===== src/rtl/serial_addsub_unit_pkg.sv =====
`default_nettype none
// ============================================================================
// Package     : serial_addsub_pkg
// Description : Shared types and width-independent constants for the
//               bit-serial adder/subtractor.
// Revision    : 1.0 - initial release
// ============================================================================
package serial_addsub_pkg;

  // Controller states: waiting for a request, or shifting bits through the cell
  typedef enum logic [0:0] {
    ST_IDLE = 1'b0,
    ST_RUN  = 1'b1
  } state_e;

  // The unit comes out of reset able to accept a request immediately
  localparam logic READY_RST = 1'b1;

endpackage : serial_addsub_pkg
`default_nettype wire


===== src/rtl/serial_addsub_unit_if.sv =====
`default_nettype none
// ============================================================================
// Interface   : serial_addsub_unit_if
// Description : Request/operand and result/status bundle of the bit-serial
//               adder/subtractor. The master issues requests, the slave is the
//               arithmetic unit.
// Revision    : 1.0 - initial release
// ============================================================================
interface serial_addsub_unit_if #(
  parameter int WIDTH = 8
);
  localparam int IDX_W = $clog2(WIDTH);

  logic             start;
  logic [WIDTH-1:0] a;
  logic [WIDTH-1:0] b;
  logic             sub;
  logic             cin;
  logic             ready;
  logic             busy;
  logic [IDX_W-1:0] bit_idx;
  logic [WIDTH-1:0] sum;
  logic             cout;
  logic             overflow;
  logic             done;

  modport master (
    output start, a, b, sub, cin,
    input  ready, busy, bit_idx, sum, cout, overflow, done
  );

  modport slave (
    input  start, a, b, sub, cin,
    output ready, busy, bit_idx, sum, cout, overflow, done
  );

endinterface : serial_addsub_unit_if
`default_nettype wire


===== src/rtl/serial_addsub_unit_full_adder_bit.sv =====
`default_nettype none
// ============================================================================
// Module      : full_adder_bit
// Description : Single combinational full-adder cell; the only arithmetic
//               element of the serial unit.
// Revision    : 1.0 - initial release
// ============================================================================
module full_adder_bit (
  input  logic a,
  input  logic b,
  input  logic ci,
  output logic s,
  output logic co
);

  assign s  = a ^ b ^ ci;
  assign co = (a & b) | (a & ci) | (b & ci);

endmodule : full_adder_bit
`default_nettype wire


===== src/rtl/serial_addsub_unit.sv =====
`default_nettype none
// ============================================================================
// Module      : serial_addsub_unit
// Description : LSB-first bit-serial adder/subtractor. Operands are captured
//               on the accepting edge, one bit per clock passes through a
//               single full-adder cell, and the parallel result, carry and
//               signed overflow are published together with a one-cycle
//               done pulse after WIDTH cycles.
// Revision    : 1.0 - initial release
// ============================================================================
module serial_addsub_unit
  import serial_addsub_pkg::*;
#(
  parameter int WIDTH = 8
) (
  input  logic                 clk,
  input  logic                 rst,
  serial_addsub_unit_if.slave  bus
);

  localparam int               IDX_W    = $clog2(WIDTH);
  localparam logic [IDX_W-1:0] LAST_IDX = IDX_W'(WIDTH - 1);

  state_e           state_q, state_d;
  logic [WIDTH-1:0] opa_q, opa_d;
  logic [WIDTH-1:0] opb_q, opb_d;
  logic [WIDTH-1:0] res_q, res_d;
  logic             carry_q, carry_d;
  logic [IDX_W-1:0] idx_q, idx_d;
  logic [WIDTH-1:0] sum_q, sum_d;
  logic             cout_q, cout_d;
  logic             ovf_q, ovf_d;
  logic             done_q, done_d;
  logic             ready_q, ready_d;

  logic             fa_s;
  logic             fa_co;

  // The single arithmetic cell works on the current LSBs and the running carry
  full_adder_bit u_fa (
    .a  (opa_q[0]),
    .b  (opb_q[0]),
    .ci (carry_q),
    .s  (fa_s),
    .co (fa_co)
  );

  // Next-state logic: accept in IDLE, shift one bit per cycle in RUN and
  // publish the result only on the final bit so no partial value is visible
  always_comb begin
    state_d = state_q;
    opa_d   = opa_q;
    opb_d   = opb_q;
    res_d   = res_q;
    carry_d = carry_q;
    idx_d   = idx_q;
    sum_d   = sum_q;
    cout_d  = cout_q;
    ovf_d   = ovf_q;
    done_d  = 1'b0;

    case (state_q)
      ST_IDLE: begin
        if (bus.start) begin
          // Subtraction is A + ~B + 1; cin only matters when adding
          opa_d   = bus.a;
          opb_d   = bus.sub ? ~bus.b : bus.b;
          carry_d = bus.sub ? 1'b1 : bus.cin;
          idx_d   = '0;
          state_d = ST_RUN;
        end
      end
      ST_RUN: begin
        res_d   = {fa_s, res_q[WIDTH-1:1]};
        opa_d   = opa_q >> 1;
        opb_d   = opb_q >> 1;
        carry_d = fa_co;
        idx_d   = idx_q + 1'b1;
        if (idx_q == LAST_IDX) begin
          // carry_q here is the carry into the MSB, fa_co the carry out
          sum_d   = {fa_s, res_q[WIDTH-1:1]};
          cout_d  = fa_co;
          ovf_d   = carry_q ^ fa_co;
          done_d  = 1'b1;
          idx_d   = '0;
          state_d = ST_IDLE;
        end
      end
      default: state_d = ST_IDLE;
    endcase

    ready_d = (state_d == ST_IDLE);
  end

  // State and output registers with synchronous reset that also aborts a run
  always_ff @(posedge clk) begin
    if (rst) begin
      state_q <= ST_IDLE;
      opa_q   <= '0;
      opb_q   <= '0;
      res_q   <= '0;
      carry_q <= 1'b0;
      idx_q   <= '0;
      sum_q   <= '0;
      cout_q  <= 1'b0;
      ovf_q   <= 1'b0;
      done_q  <= 1'b0;
      ready_q <= READY_RST;
    end else begin
      state_q <= state_d;
      opa_q   <= opa_d;
      opb_q   <= opb_d;
      res_q   <= res_d;
      carry_q <= carry_d;
      idx_q   <= idx_d;
      sum_q   <= sum_d;
      cout_q  <= cout_d;
      ovf_q   <= ovf_d;
      done_q  <= done_d;
      ready_q <= ready_d;
    end
  end

  assign bus.ready    = ready_q;
  assign bus.busy     = ~ready_q;
  assign bus.bit_idx  = idx_q;
  assign bus.sum      = sum_q;
  assign bus.cout     = cout_q;
  assign bus.overflow = ovf_q;
  assign bus.done     = done_q;

endmodule : serial_addsub_unit
`default_nettype wire


===== src/flat_wrapper.sv =====
// flat-port wrapper written by rule: the top's interface ports become plain ports
module serial_addsub_unit_flat import serial_addsub_pkg::*;
#(
  parameter int WIDTH = 8
)
  (clk, rst, bus_start, bus_a, bus_b, bus_sub, bus_cin, bus_ready, bus_busy, bus_bit_idx, bus_sum, bus_cout, bus_overflow, bus_done);
  serial_addsub_unit_if #(.WIDTH(WIDTH)) bus_i ();
  input  logic clk;
  input  logic rst;
  input wire logic [$bits(bus_i.start)-1:0] bus_start;
  input wire logic [$bits(bus_i.a)-1:0] bus_a;
  input wire logic [$bits(bus_i.b)-1:0] bus_b;
  input wire logic [$bits(bus_i.sub)-1:0] bus_sub;
  input wire logic [$bits(bus_i.cin)-1:0] bus_cin;
  output wire logic [$bits(bus_i.ready)-1:0] bus_ready;
  output wire logic [$bits(bus_i.busy)-1:0] bus_busy;
  output wire logic [$bits(bus_i.bit_idx)-1:0] bus_bit_idx;
  output wire logic [$bits(bus_i.sum)-1:0] bus_sum;
  output wire logic [$bits(bus_i.cout)-1:0] bus_cout;
  output wire logic [$bits(bus_i.overflow)-1:0] bus_overflow;
  output wire logic [$bits(bus_i.done)-1:0] bus_done;
  assign bus_i.start = bus_start;
  assign bus_i.a = bus_a;
  assign bus_i.b = bus_b;
  assign bus_i.sub = bus_sub;
  assign bus_i.cin = bus_cin;
  assign bus_ready = bus_i.ready;
  assign bus_busy = bus_i.busy;
  assign bus_bit_idx = bus_i.bit_idx;
  assign bus_sum = bus_i.sum;
  assign bus_cout = bus_i.cout;
  assign bus_overflow = bus_i.overflow;
  assign bus_done = bus_i.done;
  serial_addsub_unit #(.WIDTH(WIDTH)) u_core (.clk(clk), .rst(rst), .bus(bus_i));
endmodule

===== config.mk =====
export PLATFORM = asap7
export DESIGN_NAME = serial_addsub_unit_flat
export DESIGN_NICKNAME = d
export VERILOG_FILES = /design/src/rtl/serial_addsub_unit_pkg.sv /design/src/rtl/serial_addsub_unit_if.sv /design/src/rtl/serial_addsub_unit_full_adder_bit.sv /design/src/rtl/serial_addsub_unit.sv /design/src/flat_wrapper.sv
export SDC_FILE = /design/constraint.sdc
export NUM_CORES = 1
export LEC_CHECK = 0
export BUFFER_PORTS_ARGS = -buffer_cell BUFx2_ASAP7_75t_R
export CORE_ASPECT_RATIO = 0.9
export CORE_MARGIN = 2
export CORE_UTILIZATION = 48
export CORNER = TC
export CTS_CLUSTER_SIZE = 25
export DETAILED_ROUTE_END_ITERATION = 12
export PLACE_DENSITY = 0.71
export RECOVER_POWER = 50
export SLEW_MARGIN = 5
export SYNTH_ARGS = -nofsm -noshare
export SYNTH_HDL_FRONTEND = slang
export SYNTH_SLANG_ARGS = --single-unit

===== constraint.sdc =====
# times in ps, capacitances in fF
create_clock -name clk -period 510 [get_ports clk]
set_input_delay 51 -clock clk [delete_from_list [all_inputs] [get_ports clk]]
set_output_delay 51 -clock clk [all_outputs]
set_load 2 [all_outputs]

==> results of run 1 <==
[state kept, by name (all words and copies together), names as in the netlist]
signal and flops:
u_core.opa_q 8, u_core.bus.done 1, u_core.opb_q 8, u_core.bus.cout 1, u_core.bus.sum 8, u_core.bus.bit_idx 3, u_core.bus.overflow 1, u_core.state_q 1
u_core.res_q 7, u_core.bus.ready 1, u_core.carry_q 1
[synthesized netlist by cell type, types with 3 or more instances]
| cell type | count |
|---|---|
| AND2x2_ASAP7_75t_R | 4 |
| AND3x1_ASAP7_75t_R | 3 |
| AO32x1_ASAP7_75t_R | 7 |
| AOI211x1_ASAP7_75t_R | 7 |
| BUFx2_ASAP7_75t_R | 9 |
| DFFHQNx1_ASAP7_75t_R | 40 |
| INVx1_ASAP7_75t_R | 32 |
| NAND2x1_ASAP7_75t_R | 23 |
| NOR2x1_ASAP7_75t_R | 3 |
| OA211x2_ASAP7_75t_R | 17 |
| OA21x2_ASAP7_75t_R | 10 |
| OAI22x1_ASAP7_75t_R | 10 |
| XNOR2x2_ASAP7_75t_R | 10 |
[area by class of cell]
cell class | instances | share of cell area, %
clock buffer | 7 | 3.33
clock inverter | 1 | 0.241
inverter | 34 | 5.02
multi-input combinational | 101 | 39.3
sequential | 40 | 38.6
tap | 50 | 4.83
timing repair buffer | 36 | 8.69
[metal layers]
metal | share of wire (%) | GRT usage [%]
M2 | 43 | 9.34
M5 | 6.1 | 2.01
M6 | 0 | 0
M3 | 43 | 6.78
M7 | 0 | 0
M4 | 8.0 | 2.24
[kinds of logic after synthesis]
family	Yosys count	share of synthesized area, %
xor+xnor	11	6.74
compound gates	54	26.0
simple gates	35	11.8
buf+inv	47	10.1
fa+ha+maj	1	0.780
flops	40	44.6
[report_power, final]
part           switching, mW  leakage [nW]  internal [mW]
clock                 0.0318          1.44         0.0384
sequential           0.00427          8.94         0.0983
combinational         0.0134          13.9         0.0144
[worst paths after layout]
check                  startpoint           endpoint  cells after the start
setup / recovery   u_core.state_q    u_core.res_q[2]                      3
hold / removal           bus_a[7]    u_core.opa_q[7]                      2
setup reg to reg   u_core.state_q    u_core.res_q[2]                      3
hold reg to reg   u_core.res_q[2]  u_core.bus.sum[1]                      1
[critical path, delay by kind of cell (launching register included)]
kind	cells	cell delay, ps
buffers and inverters	1	121
and+or+nand+nor	1	39
DFF	1	131
AOI/OAI and AO/OA	1	32
==> flow_summary.ini, run 1 <==
[cts]
postCtsSetupRepairBufs = 0
postCtsHoldBufs = 0
number_of_buffers_created_by_cts = 5
clock_sink_count = 40
post_cts_resize_count = 0
cts.clk_slew.worst_paths_ps = 38
h-tree-depth = 2
max-clock-path-buffers = 2
cts.root.buffer_cell = BUFx2_ASAP7_75t_R
clk-insertion-delay-late_ps = 55
tritoncts = done

[routing]
number_of_routed_nets_with_antenna_violations = 0
routed_wire_length_per_instance_um = 1.57
route.detailed.drc = 0
m4_wire_len_um = 34
m2_wirelength_um = 181
first_iter_violations = 62
route.detailed.vias_per_inst = 6.10
detailroute.wirelength.m3_um = 180
drt-total-wl_um = 423
length_of_the_first_detailed_routing_pass_in_iterations = 2
overall_via_count_from_detail_route = 1640

[pwr]
power.density_cell_area_mw_per_mm2 = 6640
power.static_leakage_nw = 24.2
worst_ir_drop_vdd_v = 0.00164
post-layout-total-power_uw = 201

[synth]
synth_top_cell_by_area = DFFHQNx1_ASAP7_75t_R
ys_ff_latch = 40
post_synth_main_area_contributors = DFFHQNx1_ASAP7_75t_R 45%, NAND2x1_ASAP7_75t_R 7.7%, OA211x2_ASAP7_75t_R 7.6%, XNOR2x2_ASAP7_75t_R 6.1%, OAI22x1_ASAP7_75t_R 5.6%
synthFlopType = DFFHQNx1_ASAP7_75t_R
yosysUniqueCellTypes = 22
syn_area_um2 = 26.2
synthesis.nets = 210
synth-async-reset-ratio_pct = 0
synth_warnings = 1
area_share_of_the_leading_cell_type_in_the_synthesized_netlist_pct = 44.6
synthesis.area_per_instance_um2 = 0.139
synthesis.instances = 188
synth_seq_area_share_pct = 44.6

[floorplan]
die_outline_width_um = 11.8
fp.coreArea_um2 = 52.1
fp-row-count = 25
die_h_um = 11.0
i_o_pin_count = 37
fp.dieArea_um2 = 130
start_util_pct = 50.2

[setup_path]
timing.critical_path.from_type = flip-flop
critical_path_sink_type = flip-flop
worstSetupPathType = reg2reg
slowest_delay_ps = 131
slowest_stage = DFFHQNx1_ASAP7_75t_R
critPathMaxFanout = 25
crit_path_cell_trace = INVx1 > NAND2x1 > OA211x2
timing.critical_path.arrival_ps = 379
crit_required_ps = 550
reg2reg_setup_slack_ps = 172

[sta]
slew-limit-headroom_pct = 40.4
fin_tns_setup_ps = 0
postLayoutSetupSlackWorst_ps = 172
setup_viol_count_final = 0
final_slew_viol_count = 0
finalWorstPathRequiredPeriod_ps = 338
clock.fmax_mhz = 2960
post-route-period-util_pct = 66.3
fin_worst_skew_ps = 5.62
tightest_slew_ps = 191
fin_worst_hold_slack_ps = 23.8
unrepaired_setup_endpoints_after_global_routing = no
timing_hold_violations_final = 0

[layout]
regArea_um2 = 11.7
layoutNonFillerInstCount = 269
final_net_count = 240
final_cell_mix = 41 x BUFx2_ASAP7_75t_R, 40 x DFFHQNx1_ASAP7_75t_R, 32 x INVx1_ASAP7_75t_R
multi_input_area_um2 = 11.9
insertedDiodeCount = 0
most_frequent_standard_cell_in_the_layout_excluding_fill_and_tap_cells = BUFx2_ASAP7_75t_R
finalCoreUtilization_pct = 57.9
syn_to_final_growth_pct = 15.4
stdcell_area_um2 = 30.2
final_layout_size_suffix_gt1_share_pct = 40.2
fillerInstances = 281

[flow_run]
maxCapViolCount = 0

[placement]
dp_hpwl_um = 313
dpl.cell_count = 261
postPlaceCellArea_um2 = 29.1
portBuffers = 36
pre_cts_ws_ps = 176
final_weighted_congestion_of_routability_driven_global_placement = 0.521

[global_route]
grt_first_pass_wirelength_um = 709
vias_in_the_first_global_route = 1499
grt_remaining_overflow = 0
pin_count_of_the_biggest_net_entering_global_routing = 33
track_usage_pct = 4.11

[run_status]
status = completed

[min_path]
min-delay-path-class = in2reg
(Power assumes the default switching activity.)
==> run 2: changes to the inputs <==
clock period = 330 ps   (was 510 ps; I/O delays follow)
==> run 2 against run 1 <==
Sequential share of layout area grew 0.056 points. Utilization shrank 0.084 points. Sequential cell count is the same. First-iteration DRC count grew 68%. Largest cell class unchanged. Global-route usage grew 0.14 points. Final area shrank 0.15%. Clock skew is essentially flat. Combinational power grew 61%. Count of clock-buffer cells in the layout is the same. Die area is the same. Hold slack lost 17 ps. Critical endpoint is now u_core.opb_q[1]. Fmax grew 33%. Largest power group unchanged.
==> flow_summary.ini, run 2 (synthesis gave the netlist of run 1 again) <==
[sta]
unrepaired_setup_endpoints_after_global_routing = no
slew-limit-headroom_pct = 54.9
tightest_slew_ps = 144
fin_worst_hold_slack_ps = 6.83
finalWorstPathRequiredPeriod_ps = 255
timing_hold_violations_final = 0
setup_viol_count_final = 0
clock.fmax_mhz = 3920
post-route-period-util_pct = 77.3
fin_tns_setup_ps = 0
final_slew_viol_count = 0
fin_worst_skew_ps = 5.65

[floorplan]
start_util_pct = 50.2
die_h_um = 11.0
die_outline_width_um = 11.8
fp.coreArea_um2 = 52.1
i_o_pin_count = 37
fp.dieArea_um2 = 130
fp-row-count = 25

[global_route]
vias_in_the_first_global_route = 1552
grt_first_pass_wirelength_um = 727
track_usage_pct = 4.25
gr-max-usage-layer = M2
globalRoutem4Util_pct = 2.36
pin_count_of_the_biggest_net_entering_global_routing = 20
grt_remaining_overflow = 0
globalRoutem3Util_pct = 7.55
use_m2_pct = 9.28

[routing]
drt-total-wl_um = 431
routed_wire_length_per_instance_um = 1.58
route.detailed.drc = 0
overall_via_count_from_detail_route = 1608
detailroute.wirelength.m3_um = 192
length_of_the_first_detailed_routing_pass_in_iterations = 3
m4_wire_len_um = 44
m2_wirelength_um = 172
number_of_routed_nets_with_antenna_violations = 0
first_iter_violations = 104
route.detailed.vias_per_inst = 5.89

[pwr]
share_of_power_burned_in_the_clock_network_pct = 28.0
comb_power_share_pct = 16.0
post-layout-total-power_uw = 281
worst_ir_drop_vdd_v = 0.00191
p_int_uw = 207
switching_share_pct = 26.3
power.static_leakage_nw = 24.0
p_switching_uw = 73.9
power.sequential.fraction_pct = 56.1
power.density_cell_area_mw_per_mm2 = 9320

[cts]
number_of_buffers_created_by_cts = 5
postCtsSetupRepairBufs = 0
max-clock-path-buffers = 2
h-tree-depth = 2
cts.clk_slew.worst_paths_ps = 37
post_cts_resize_count = 0
clock_sink_count = 40
cts.root.buffer_cell = BUFx2_ASAP7_75t_R
clk-insertion-delay-late_ps = 54
tritoncts = done

[setup_path]
slowest_stage = DFFHQNx1_ASAP7_75t_R
slowest_delay_ps = 87
crit_path_cell_trace = INVx1 > BUFx3 > AO32x1
crit_required_ps = 370
timing.critical_path.arrival_ps = 295
critical_path.reg2reg.endpoint = u_core.opb_q[1]
worstSetupPathType = reg2reg
critical_path.reg2reg.startpoint = u_core.state_q
timing.critical_path.from_type = flip-flop
critical_path_sink_type = flip-flop
reg2reg_setup_slack_ps = 75
critPathMaxFanout = 15
worstRegToRegCells = 3

[layout]
final_layout_size_suffix_gt1_share_pct = 41.3
syn_to_final_growth_pct = 15.3
regArea_um2 = 11.7
fillerInstances = 284
insertedDiodeCount = 0
most_frequent_standard_cell_in_the_layout_excluding_fill_and_tap_cells = BUFx2_ASAP7_75t_R
stdcell_area_um2 = 30.2
multi_input_area_um2 = 11.9
final_net_count = 244
final_cell_mix = 44 x BUFx2_ASAP7_75t_R, 40 x DFFHQNx1_ASAP7_75t_R, 32 x INVx1_ASAP7_75t_R

[run_status]
status = completed

[min_path]
hold-path-endpoint = u_core.opa_q[6]
worstHoldStart = rst
min-delay-path-class = in2reg
timing.hold.worst_path_depth = 2

[placement]
dp_hpwl_um = 326
portBuffers = 36
final_weighted_congestion_of_routability_driven_global_placement = 0.535
postPlaceCellArea_um2 = 29.4

[flow_run]
maxCapViolCount = 0
## run 2: changes by cell type in the layout (fill, tap and decap cells not counted), sizes merged
cell / before / now
BUF: 43 / 47
## run 2: worst max path at each step
stage,end,slack [ps],start,depth (start not counted)
5_1_grt,u_core.opb_q[1],68,u_core.state_q,3
2_1_floorplan,u_core.res_q[7],124,u_core.carry_q,4
3_5_place_dp,u_core.opb_q[1],80,u_core.state_q,3
6_report,u_core.opb_q[1],75,u_core.state_q,3
4_1_cts,u_core.opb_q[1],77,u_core.state_q,3
3_3_place_gp,u_core.opb_q[1],84,u_core.state_q,3
## run 2: cell type report
class                      instances  share of cell area, %
clock inverter                     1                  0.242
sequential                        40                   38.7
clock buffer                       7                   2.13
multi-input combinational        101                   39.3
timing repair buffer              40                   9.77
tap                               50                   4.84
inverter                          34                   5.03
## run 2: per-stage QoR
step	setup slack, ps	util (%)	std cells
5_1_grt	67.8	57.8	273
6_report	74.9	57.8	273
4_1_cts	76.7	57.7	272
3_5_place_dp	80.0	56.4	264
2_1_floorplan	124	-	188
3_3_place_gp	84.2	56.4	264
## run 2: critical path, delay by kind of cell (launching register included)
family	cells	cell delay [ps]
compound gates	1	28
buf+inv	2	123
flops	1	87
## run 2: power groups by stage
stage / logic [mW] / registers, mW / clock network [mW]
finish: 0.0449 / 0.158 / 0.0786
global route: 0.0474 / 0.158 / 0.0844
CTS: 0.0451 / 0.158 / 0.0795
detailed placement: 0.0450 / 0.164 / 0
global placement: 0.0448 / 0.164 / 0
floorplan: 0.0387 / 0.163 / 0
## run 2: routing by layer
layer	part of all wire, %	vias up
M6	0	0
M4	10	27
M2	40	812
M1	-	691
M5	5.1	0
M3	45	78
M7	0	-
## run 2: repair_timing
action | 4_1_cts | 5_1_grt
hold endpoints to repair | 0 | 1
hold buffers | 0 | 1
setup endpoints to repair | 0 | 0
==> run 3: changes to the inputs <==
clock period = 253 ps   (was 330 ps; I/O delays follow)
==> run 3 against run 2 <==
Critical path type unchanged. Highest routed layer unchanged. Clock power grew 54%. Utilization grew 1.2 points. Worst setup slack got worse by 43 ps. Via count rose by 4.6%. Non-clock buffer count increased by 5. Count of clock-buffer cells in the layout grew 1. Register-to-register slack lost 43 ps.
==> flow_summary.ini, run 3 (synthesis gave the netlist of run 1 again) <==
[pwr]
power.sequential.fraction_pct = 53.0
power.density_cell_area_mw_per_mm2 = 12600
worst_ir_drop_vdd_v = 0.00302
comb_power_share_pct = 15.7
share_of_power_burned_in_the_clock_network_pct = 31.3
switching_share_pct = 25.1
power.static_leakage_nw = 24.8
p_int_uw = 290
p_switching_uw = 97.2

[routing]
m4_wire_len_um = 31
m2_wirelength_um = 190
overall_via_count_from_detail_route = 1682
number_of_routed_nets_with_antenna_violations = 0
route.detailed.drc = 0
route.detailed.vias_per_inst = 6.05
length_of_the_first_detailed_routing_pass_in_iterations = 3
first_iter_violations = 86
routed_wire_length_per_instance_um = 1.58
drt-total-wl_um = 438
detailroute.wirelength.m3_um = 188

[layout]
most_frequent_standard_cell_in_the_layout_excluding_fill_and_tap_cells = BUFx2_ASAP7_75t_R
final_cell_mix = 47 x BUFx2_ASAP7_75t_R, 40 x DFFHQNx1_ASAP7_75t_R, 32 x INVx1_ASAP7_75t_R
final_net_count = 249
final_layout_size_suffix_gt1_share_pct = 42.5
syn_to_final_growth_pct = 17.6
insertedDiodeCount = 0

[global_route]
vias_in_the_first_global_route = 1599
grt_remaining_overflow = 0
track_usage_pct = 4.28
grt_first_pass_wirelength_um = 735
pin_count_of_the_biggest_net_entering_global_routing = 32

[setup_path]
timing.critical_path.arrival_ps = 263
worstSetupPathType = reg2reg
crit_family = adder cells
critical_path_sink_type = flip-flop
slowest_stage = FAx1_ASAP7_75t_R
cp_num_buf_inv = 1
crit_required_ps = 295
critPathMaxFanout = 3
slowest_delay_ps = 80
timing.critical_path.from_type = flip-flop
crit_path_cell_trace = INVx1 > FAx1 > NAND2x1 > OA211x2

[sta]
fin_worst_hold_slack_ps = 9.90
slew-limit-headroom_pct = 61.8
setup_viol_count_final = 0
fin_worst_skew_ps = 5.52
final_slew_viol_count = 0
finalWorstPathRequiredPeriod_ps = 221
fin_tns_setup_ps = 0
timing_hold_violations_final = 0
unrepaired_setup_endpoints_after_global_routing = no
post-route-period-util_pct = 87.3
tightest_slew_ps = 122
clock.fmax_mhz = 4530

[floorplan]
fp-row-count = 25
i_o_pin_count = 37
die_outline_width_um = 11.8
fp.dieArea_um2 = 130
die_h_um = 11.0
fp.coreArea_um2 = 52.1
start_util_pct = 50.2

[cts]
clk-insertion-delay-late_ps = 54
cts.clk_slew.worst_paths_ps = 36
post_cts_resize_count = 0
h-tree-depth = 2
tritoncts = done
number_of_buffers_created_by_cts = 5
cts.root.buffer_cell = BUFx2_ASAP7_75t_R
max-clock-path-buffers = 2
clock_sink_count = 40

[min_path]
min-delay-path-class = in2reg

[placement]
dp_hpwl_um = 328
portBuffers = 36
final_weighted_congestion_of_routability_driven_global_placement = 0.525

[run_status]
status = completed

[flow_run]
maxCapViolCount = 0
-- run 3: metal layers --
| layer | vias to the layer above | part of all wire, % | global-route usage (%) |
|---|---|---|---|
| M5 | 0 | 6.2 | 1.98 |
| M7 | - | 0 | 0 |
| M3 | 81 | 43 | 7.46 |
| M6 | 0 | 0 | 0 |
| M4 | 31 | 7.1 | 2.14 |
| M1 | 701 | - | - |
| M2 | 869 | 43 | 9.54 |
-- run 3: final cells by class --
class | count | area, µm²
fill | 295 | 21.4
multi-input combinational | 101 | 11.9
sequential | 40 | 11.7
timing repair buffer | 45 | 3.38
inverter | 34 | 1.52
tap | 50 | 1.46
clock buffer | 8 | 0.889
-- run 3: final timing paths --
path                        from                   to  slack [ps]  cells past startpoint
max reg2reg       u_core.carry_q      u_core.res_q[7]          32                      4
min                     bus_a[0]      u_core.opa_q[0]          10                      4
min reg2reg  u_core.bus.overflow  u_core.bus.overflow          51                      1
max               u_core.carry_q      u_core.res_q[7]          32                      4
-- run 3: per-stage QoR --
step / setup WS, ps / total power, mW / util, % / instance area, µm² / cells
after detailed placement: 34.1 / 0.274 / 57.1 / 29.8 / 268
after floorplan: 46.6 / 0.263 / - / 26.2 / 188
after global routing: 25.9 / 0.399 / 59.0 / 30.8 / 278
final: 32.2 / 0.387 / 59.0 / 30.8 / 278
after global placement: 39.0 / 0.274 / 57.1 / 29.8 / 268
after CTS: 32.5 / 0.388 / 59.1 / 30.8 / 278
-- run 3: worst min-delay path, stage by stage --
cell and delay (ps):
BUFx2_ASAP7_75t_R 15, NAND2x1_ASAP7_75t_R 10, OA211x2_ASAP7_75t_R 23, AOI211x1_ASAP7_75t_R 9
-- run 3: power groups by stage --
stage                     logic [mW]  registers, mW  clock network (mW)
after CTS                     0.0614          0.205               0.122
after global routing          0.0640          0.205               0.129
after floorplan               0.0504          0.212                   0
final                         0.0608          0.205               0.121
after global placement        0.0606          0.213                   0
after detailed placement      0.0607          0.213                   0
-- run 3: what timing repair did --
item / 4_1_cts / 5_1_grt
setup buffers: 0 / 0
endpoints found under the hold margin: 7 / 0
hold buffers: 2 / 0
